File: src/rtl/bus32_epc_defs.sv
// Shared definitions for the bus32 EPC master: FSM states, default
// timeout, read-timeout filler data and the inactive EPC strobe level.
package bus32_epc_defs;

    typedef enum logic [2:0] {
        IDLE    = 3'd0,
        SETUP   = 3'd1,
        ACCESS  = 3'd2,
        CAPTURE = 3'd3,
        RESP    = 3'd4
    } epc_state_t;

    localparam int          DEFAULT_TIMEOUT = 255;
    localparam logic [31:0] ERROR_DATA      = 32'hDEAD_BEEF;
    localparam logic        STROBE_OFF      = 1'b1;

endpackage

File: src/rtl/bus32_epc_master.sv
// Upstream bus master for bus32 register cells. Turns one outstanding
// command into an EPC access (address, byte enables, active-low chip
// select and read/write strobes), waits for the slave's ready and
// returns a response. A wait timeout keeps a dead slave from hanging
// the host.
module bus32_epc_master
    import bus32_epc_defs::*;
#(
    parameter int                    datawidth      = 32,
    parameter int                    addrwidth      = 8,
    parameter int                    timeout_cycles = DEFAULT_TIMEOUT,
    parameter logic [datawidth-1:0]  error_data     = ERROR_DATA
) (
    input  logic                     clock_in,
    input  logic                     reset_in,

    input  logic                     cmd_valid_in,
    output logic                     cmd_ready_out,
    input  logic                     cmd_write_in,
    input  logic [addrwidth-1:0]     cmd_addr_in,
    input  logic [datawidth-1:0]     cmd_data_in,
    input  logic [datawidth/8-1:0]   cmd_be_in,

    output logic                     rsp_valid_out,
    input  logic                     rsp_ready_in,
    output logic [datawidth-1:0]     rsp_data_out,
    output logic                     rsp_error_out,

    output logic [addrwidth-1:0]     epc_addr_out,
    output logic [datawidth-1:0]     epc_data_out,
    input  logic [datawidth-1:0]     epc_data_in,
    output logic [datawidth/8-1:0]   epc_be_out,
    output logic                     epc_cs_n_out,
    output logic                     epc_wr_n_out,
    output logic                     epc_rd_n_out,
    input  logic                     epc_rdy_in,

    output logic                     busy_out
);

    localparam int        BEWIDTH    = datawidth / 8;
    localparam logic [7:0] TIMEOUT_CNT = 8'(timeout_cycles);

    epc_state_t              state_q, state_d;
    logic [7:0]              cnt_q, cnt_d;
    logic                    write_q, write_d;
    logic [addrwidth-1:0]    addr_q, addr_d;
    logic [datawidth-1:0]    wdata_q, wdata_d;
    logic [BEWIDTH-1:0]      be_q, be_d;
    logic                    cs_n_q, cs_n_d;
    logic                    wr_n_q, wr_n_d;
    logic                    rd_n_q, rd_n_d;
    logic                    rsp_valid_q, rsp_valid_d;
    logic [datawidth-1:0]    rsp_data_q, rsp_data_d;
    logic                    rsp_error_q, rsp_error_d;
    logic [7:0]              cnt_inc;
    logic                    cmd_fire;

    assign cmd_ready_out = (state_q == IDLE) && !reset_in;
    assign cmd_fire      = cmd_valid_in && cmd_ready_out;
    assign cnt_inc       = cnt_q + 8'd1;

    // Next-state and next-register-value logic for the access sequence.
    always_comb begin
        // NOTE: every signal gets a hold/default value first so no path
        // through the case statement leaves it unassigned (no latches).
        state_d     = state_q;
        cnt_d       = cnt_q;
        write_d     = write_q;
        addr_d      = addr_q;
        wdata_d     = wdata_q;
        be_d        = be_q;
        cs_n_d      = cs_n_q;
        wr_n_d      = wr_n_q;
        rd_n_d      = rd_n_q;
        rsp_valid_d = rsp_valid_q;
        rsp_data_d  = rsp_data_q;
        rsp_error_d = rsp_error_q;

        case (state_q)
            IDLE: begin
                cs_n_d = STROBE_OFF;
                wr_n_d = STROBE_OFF;
                rd_n_d = STROBE_OFF;
                if (cmd_fire) begin
                    write_d = cmd_write_in;
                    addr_d  = cmd_addr_in;
                    wdata_d = cmd_data_in;
                    be_d    = cmd_be_in;
                    cs_n_d  = !STROBE_OFF;
                    state_d = SETUP;
                end
            end

            SETUP: begin
                // Chip select has been low for one cycle; open the strobe.
                cs_n_d  = !STROBE_OFF;
                wr_n_d  = !write_q;
                rd_n_d  = write_q;
                state_d = ACCESS;
            end

            ACCESS: begin
                cnt_d = cnt_inc;
                // Ready is checked before the timeout so a ready arriving
                // on the final count is reported as a success.
                if (epc_rdy_in) begin
                    cs_n_d = STROBE_OFF;
                    wr_n_d = STROBE_OFF;
                    rd_n_d = STROBE_OFF;
                    if (write_q) begin
                        rsp_valid_d = 1'b1;
                        rsp_data_d  = '0;
                        rsp_error_d = 1'b0;
                        state_d     = RESP;
                    end else begin
                        state_d = CAPTURE;
                    end
                end else if (cnt_inc == TIMEOUT_CNT) begin
                    cs_n_d      = STROBE_OFF;
                    wr_n_d      = STROBE_OFF;
                    rd_n_d      = STROBE_OFF;
                    rsp_valid_d = 1'b1;
                    rsp_data_d  = write_q ? '0 : error_data;
                    rsp_error_d = 1'b1;
                    state_d     = RESP;
                end
            end

            CAPTURE: begin
                // The slave registers read data on its ready edge, so the
                // bus is valid during this cycle.
                rsp_valid_d = 1'b1;
                rsp_data_d  = epc_data_in;
                rsp_error_d = 1'b0;
                state_d     = RESP;
            end

            RESP: begin
                if (rsp_ready_in) begin
                    rsp_valid_d = 1'b0;
                    cnt_d       = '0;
                    state_d     = IDLE;
                end
            end

            default: begin
                cs_n_d      = STROBE_OFF;
                wr_n_d      = STROBE_OFF;
                rd_n_d      = STROBE_OFF;
                rsp_valid_d = 1'b0;
                cnt_d       = '0;
                state_d     = IDLE;
            end
        endcase
    end

    // State register with synchronous reset.
    always_ff @(posedge clock_in) begin
        // NOTE: sequential state uses non-blocking assignments so every
        // register samples values from before the clock edge.
        if (reset_in) begin
            state_q <= IDLE;
        end else begin
            state_q <= state_d;
        end
    end

    // Datapath, EPC output and response registers with synchronous reset.
    always_ff @(posedge clock_in) begin
        if (reset_in) begin
            cnt_q       <= '0;
            write_q     <= 1'b0;
            addr_q      <= '0;
            wdata_q     <= '0;
            be_q        <= '0;
            cs_n_q      <= STROBE_OFF;
            wr_n_q      <= STROBE_OFF;
            rd_n_q      <= STROBE_OFF;
            rsp_valid_q <= 1'b0;
            rsp_data_q  <= '0;
            rsp_error_q <= 1'b0;
        end else begin
            cnt_q       <= cnt_d;
            write_q     <= write_d;
            addr_q      <= addr_d;
            wdata_q     <= wdata_d;
            be_q        <= be_d;
            cs_n_q      <= cs_n_d;
            wr_n_q      <= wr_n_d;
            rd_n_q      <= rd_n_d;
            rsp_valid_q <= rsp_valid_d;
            rsp_data_q  <= rsp_data_d;
            rsp_error_q <= rsp_error_d;
        end
    end

    assign epc_addr_out  = addr_q;
    assign epc_data_out  = wdata_q;
    assign epc_be_out    = be_q;
    assign epc_cs_n_out  = cs_n_q;
    assign epc_wr_n_out  = wr_n_q;
    assign epc_rd_n_out  = rd_n_q;
    assign rsp_valid_out = rsp_valid_q;
    assign rsp_data_out  = rsp_data_q;
    assign rsp_error_out = rsp_error_q;
    assign busy_out      = (state_q != IDLE);

endmodule
File: config.mk
export PLATFORM = ihp-sg13g2
export DESIGN_NAME = bus32_epc_master
export DESIGN_NICKNAME = d
export VERILOG_FILES = /design/src/rtl/bus32_epc_defs.sv /design/src/rtl/bus32_epc_master.sv
export SDC_FILE = /design/constraint.sdc
export NUM_CORES = 1
export LEC_CHECK = 0
export BUFFER_PORTS_ARGS = -buffer_cell sg13g2_buf_2
export CORE_AREA = 22 22 161 164
export DETAILED_ROUTE_END_ITERATION = 8
export DIE_AREA = 0 0 183 186
export GPL_TIMING_DRIVEN = 0
export HOLD_SLACK_MARGIN = 0.03
export PLACE_DENSITY = 0.69
export SLEW_MARGIN = 20
export SYNTH_ARGS = -nofsm -noshare
export SYNTH_HDL_FRONTEND = slang
export SYNTH_SLANG_ARGS = --single-unit
File: constraint.sdc
create_clock -name clock_in -period 1.7 [get_ports clock_in]
set_input_delay 0.085 -clock clock_in [delete_from_list [all_inputs] [get_ports clock_in]]
set_output_delay 0.085 -clock clock_in [all_outputs]
set_load 0.005 [all_outputs]
; ---- After elaboration in Yosys (flattened, before gate mapping)
; Cells that the tools add are included.
[totals]
regBits = 93
mem_bits_ro = 0
n_memories = 0
mem_bits_rw = 0
wordCells = 67
output_inout_bits = 83
latch_bits = 0
[classes]
n_eq_ne = 9
n_div = 0
mul = 0
shifts = 0
magnitude_cmp = 0
bitwise = 3
n_reduce_logical = 16
add_sub_neg = 1
n_mux = 26
[ops]
columns = cell, n
row1 = $mux 32, 4
row2 = $pmux 32 s2, 1
row3 = $pmux 8 s3, 1
row4 = $mux 3, 5
row5 = $pmux 3 s5, 1
row6 = $add 8x1->8 const B, 1
row7 = $eq 8x8->1 const B, 1
row8 = $mux 1, 8
row9 = $mux 8, 1
row10 = $pmux 1 s4, 2
row11 = $eq 3x2->1 const B, 2
row12 = $ne 3x3->1 const B, 2
row13 = $pmux 1 s3, 2
row14 = $reduce_and 2->1, 3
row15 = $reduce_and 3->1, 2
row16 = $ne 2x2->1 const B, 2
row17 = $reduce_and 4->1, 1
row18 = $reduce_or 2->1, 2
row19 = $eq 3x1->1 const B, 1
row20 = $eq 3x3->1 const B, 1
row21 = $logic_not 3->1, 1
row22 = $not 1->1, 3
row23 = $reduce_bool 3->1, 1
row24 = $reduce_or 3->1, 1
row25 = 4 further kinds, 6

; ---- Longest topological paths before layout
[depth]
ltp_word = 5
depth_mapped = 9

; ---- Worst setup path after synthesis
; No wires, ideal clock.
[synth_path]
kind = register to register
startpoint = register cnt_q[4]
endpoint = register rsp_data_q[18], in the netlist rsp_data_out[18]
stages_incl_launch_ff = 9
period_less_slack_ns = 1.217
setup_slack_ns = 0.483
arrival_time_ns = 1.090
setup_time_ns = 0.127
cell_sequence = dfrbpq_1 and4_1 nand4_1 a221oi_1 buf_2 buf_8 buf_16 nor2_2 nor3_2
[synth_between]
elab_chain_len = 4
[synth_lines]
columns = item, line
row1 = "start, declared", bus32_epc_master.sv:45  ; logic [7:0] cnt_q, cnt_d;
row2 = "start signal, assigned", bus32_epc_master.sv:184  ; cnt_q <= cnt_d;
row3 = $add 8x1->8, bus32_epc_master.sv:61  ; assign cnt_inc = cnt_q + 8'd1;
row4 = $eq 8x8->1, bus32_epc_master.sv:119  ; end else if (cnt_inc == TIMEOUT_CNT) begin
row5 = $ne 3x3->1 (no source line), n/a
row6 = $reduce_and 3->1 (no source line), n/a
row7 = "end signal, assigned", bus32_epc_master.sv:193  ; rsp_data_q <= rsp_data_d;
row8 = "end, declared", bus32_epc_master.sv:54  ; logic [datawidth-1:0] rsp_data_q, rsp_data_d;
; Every way passes these cells.
; A chain may end at the register's enable or synchronous reset.

; ---- Final worst setup path
[layout_path]
startpoint = register state_q[2]
endpoint = register write_q
[layout_between]
elab_chain_len = 4
[layout_lines]
columns = item, line
row1 = "start, declared", bus32_epc_master.sv:44  ; epc_state_t state_q, state_d;
row2 = "start signal, assigned", bus32_epc_master.sv:165  ; state_q <= state_d;
row3 = $logic_not 3->1 *, "bus32_epc_master.sv:59, bus32_epc_master.sv:80"
row4 = $logic_and 1x1->1, bus32_epc_master.sv:59  ; assign cmd_ready_out = (state_q == IDLE) && !reset_in;
row5 = $logic_and 1x1->1, bus32_epc_master.sv:60  ; assign cmd_fire = cmd_valid_in && cmd_ready_out;
row6 = $reduce_and 2->1 (no source line) *, n/a
row7 = "end signal, assigned", bus32_epc_master.sv:185  ; write_q <= write_d;
row8 = "end, declared", bus32_epc_master.sv:46  ; logic write_q, write_d;
; Mark *: on every way between the ends. The rest lies on a longest branch, timed or not.

==> run summary <==
Once detail routing completed, the nets flagged for antenna violations numbered 0. The first detailed-routing pass took 4 iterations. For the tightest hold margin, the log shows 47.6 ps. The final reports fail on fanout limit. For this block, the initial DRC count from the detailed router was 209.

The number of diodes was 0. TritonCTS built the clock tree. For the total global-route track usage, the log shows 0.0826.

Counting along the longest clock path gives a buffer depth of 2. Counting tap cells, the placed design contains a total of 751 instances. The H-tree generated during clock tree synthesis spans 4 levels. Synthesized area per cell: 17.1 µm². At the worst endpoint, the arrival time is 1800 ps. Dividing the detail-routed wire length by the instance count gives 25.1 µm. The share of the synthesized area in the top cell type came out at 0.573. The Yosys warning count was 1; the power density relative to cell area was 539 mW/mm².

The switching power as a share of total power is 0.193. The logs give 828 for the number of cells in the finished layout apart from fillers and 0 for the count of max-cap constraint violations. Clock-pin slew was measured on the worst setup and hold paths at 30 ps.

The number of global-route vias before repair is 4495, and the data required time at the worst endpoint is 1880 ps. Global routing finished with a remaining overflow of 0. The count of different cell masters after synthesis is 30. The logs give 0.0120 mm² for the design area and 0.00679 V for the largest vdd supply drop. The routed design could run at a clock period as short as 1620 ps. The routed design uses 9.67 mm of Metal3 wire.

The fraction of layout instances using a drive strength above 1 is 0.263, and the floorplan row count is 37. The run gives 0.873 as the max-slew headroom at the worst pin. The cell chosen for the clock root is sg13g2_buf_8. The run gives 0.319 as the share of power burned in the clock network. Along the worst path, the maximum fanout reaches 8. The number of max-fanout violations in the final report is 1. The maximum clock frequency was 617 MHz. Yosys attributes the largest share of cell area to sg13g2_dfrbpq_1 57%, sg13g2_nand2b_1 6.8%, sg13g2_o21ai_1 5.8%. After routing, the total negative slack on setup checks comes to 0 ps. The flow inserted 0 tap cells.

165 I/O pins were placed. The clock net in this run drives a total of 93 sinks. The static leakage was 553 nW. Type of the worst setup path: register to register. The tools report the count of unresolved DRC violations after routing as 0.

Core footprint: 0.0194 mm². The transition time at the pin with the least slew margin was 319 ps; the instance area at placement was 0.0103 mm². The wire length of the first global-routing pass was 31.1 mm. The area of the mapped netlist was 0.00796 mm². For the switching power summed over all nets, the log shows 1.25 mW. Setup violations remaining at the end of the flow were counted as 0. The starting density of the core was 0.410. The source-to-sink clock delay at the later pin of the worst-skew pair is 300 ps. The flow ran to the end, but the final reports show violations. After detailed routing, the total wire length is 20.8 mm. Net count of the finished layout: 909. Counting every instance in the synthesized netlist gives 464. The routed design uses 612 µm of Metal4 wire. The internal power of the cells totals 5.24 mW. The tools report the final HPWL from detailed placement as 15.8 mm.

The sequential-to-total area share from yosys stat is 0.573, and the final number of max-transition violations is 0. The tools report the kind of capture point of the worst setup path as a register. The fraction of the cycle the final worst path needs came out at 0.954. Buffers inserted during clock tree synthesis total 17. The height of the chip was 186 µm; the combinational fraction of design power was 0.156. The number of flip-flops and latches in the synthesized netlist came out at 93. The biggest area contributor in the post-synthesis netlist is sg13g2_dfrbpq_1. The floorplan step defined a die boundary enclosing 0.0340 mm². The initial antenna violation count came out at 0. The synthesis-to-finish area growth is 51.3%, and the sequential cell fraction of total power is 0.525. Port buffering added 163 buffers. Between clock sinks in the finished design, the worst skew comes to 4.97 ps. The tools report the Metal2 routed wirelength after detailed routing as 10.5 mm. The number of endpoints with negative hold slack in the final report came out at 0. In this run the worst hold path is classified as primary input to register. The largest net degree at the start of global routing came out at 17. The final route contains 4207 vias. Routability-driven placement finished with a final weighted congestion of 0.602. The die is 183 µm wide.

Using the TritonRoute via totals, the vias-per-cell ratio works out to 5.08. The launching element type of the critical path is a register. The design draws 6.49 mW.
-- through the flow --
stage,util,worst slack [ps]
after floorplan,-,483
after global placement,0.521,312
after detailed placement,0.533,-238
after CTS,0.618,12.7
after global routing,0.620,-7.74
final,0.620,78.5
-- final timing paths --
kind / depth (start not counted) / slack (ps) / startpoint / end
setup / recovery: 10 / 80 / state_q[2] / write_q
hold / removal: 4 / 50 / rsp_ready_in / state_q[2]
setup reg to reg: 10 / 80 / state_q[2] / write_q
hold reg to reg: 2 / 300 / epc_data_out[21] / epc_data_out[21]
-- state kept, by name, indices dropped and copies added, names as in the netlist --
name	count
rsp_valid_out	1
epc_rd_n_out	1
cnt_q	8
epc_data_out	32
epc_wr_n_out	1
rsp_error_out	1
epc_addr_out	8
rsp_data_out	32
state_q	3
write_q	1
epc_cs_n_out	1
epc_be_out	4
-- Yosys cell counts --
library cell	number
sg13g2_xor2_1	5
sg13g2_nand4_1	2
sg13g2_inv_1	4
sg13g2_a22oi_1	2
sg13g2_and3_1	2
sg13g2_o21ai_1	51
sg13g2_buf_16	1
sg13g2_nand2b_1	60
sg13g2_and4_1	2
sg13g2_buf_2	7
sg13g2_nand3b_1	1
sg13g2_buf_4	1
sg13g2_and2_1	25
sg13g2_nand3_1	6
sg13g2_nor3_1	16
sg13g2_nor2b_1	2
sg13g2_nand2_1	56
sg13g2_or2_1	2
sg13g2_buf_8	2
sg13g2_nor4_1	2
sg13g2_a21oi_1	38
sg13g2_tiehi	1
sg13g2_dfrbpq_1	93
sg13g2_a221oi_1	3
sg13g2_nor2_2	9
sg13g2_nor2_1	33
sg13g2_a21o_1	3
sg13g2_nor3_2	10
sg13g2_mux2_1	1
sg13g2_buf_1	24
-- power by group through the flow --
stage	registers [mW]	logic, mW	clock network (mW)
4_1_cts	3.41	1.00	2.11
6_report	3.41	1.01	2.07
2_1_floorplan	3.42	0.477	0
5_1_grt	3.43	1.12	2.20
3_5_place_dp	3.43	0.916	0
3_3_place_gp	3.42	0.864	0
-- layout by cell type (no fill, tap or decap) --
cell and instances:
sg13g2_inv_1 7, sg13g2_tiehi 93, sg13g2_mux2_1 1, sg13g2_nor3_2 10
sg13g2_buf_2 175, sg13g2_nor2_2 9, sg13g2_or2_1 2, sg13g2_nor4_2 1
sg13g2_buf_8 3, sg13g2_buf_1 53, sg13g2_nand3_1 6, sg13g2_dfrbpq_1 93
sg13g2_nand2b_2 1, sg13g2_a21oi_1 38, sg13g2_nor3_1 16, sg13g2_dlygate4sd3_1 54
sg13g2_a22oi_1 2, sg13g2_nand2b_1 59, sg13g2_nor2b_1 2, sg13g2_nand3b_1 1
sg13g2_and4_1 2, sg13g2_nor2_1 33, sg13g2_nand2_1 56, sg13g2_a221oi_1 3
sg13g2_buf_16 17, sg13g2_a21o_1 3, sg13g2_xor2_1 5, sg13g2_buf_4 2
sg13g2_o21ai_1 51, sg13g2_nor4_1 1, sg13g2_and3_1 2, sg13g2_and2_1 25
sg13g2_nand4_1 2
-- cell families after synthesis --
kind of cell,after synthesis,synth area share
AOI/OAI and AO/OA,97,0.114
xor gates and xnor gates,5,0.00912
buffers and inverters,39,0.0461
DFF,93,0.573
muxes,1,0.00228
other,1,0.000912
and+or+nand+nor,228,0.255
-- worst max-delay path, cell delays in order (launching register included) --
cell and delay, ps:
sg13g2_dfrbpq_1 190, sg13g2_buf_2 90, sg13g2_buf_1 140, sg13g2_nor4_2 180, sg13g2_and2_1 130, sg13g2_buf_2 80
sg13g2_buf_1 170, sg13g2_buf_2 140, sg13g2_buf_1 190, sg13g2_nor3_1 70, sg13g2_a21o_1 110
-- final cells by class --
class | count | area [µm²]
Buffer | 35 | 345
Clock buffer | 17 | 749
Clock inverter | 3 | 16.3
Fill cell | 984 | 7360
Inverter | 4 | 21.8
Multi-Input combinational cell | 331 | 3040
Sequential cell | 93 | 4560
Tie cell | 93 | 675
Timing Repair Buffer | 252 | 2630
-- repair_timing --
action | 4_1_cts | 5_1_grt
resized for setup | 2 | 6
hold buffers | 53 | 1
setup buffers | 2 | 1
endpoints found under the hold margin | 53 | 1
setup endpoints to repair | 8 | 66
pin swaps | 1 | 1
-- per-layer routing --
metal | track usage | up-vias | part of all wire
Metal2 | 0.197 | 1873 | 0.51
Metal3 | 0.137 | 87 | 0.47
Metal5 | 0 | - | 0
Metal1 | - | 2247 | -
Metal4 | 0.00379 | 0 | 0.029
(Power assumes the default switching activity.)
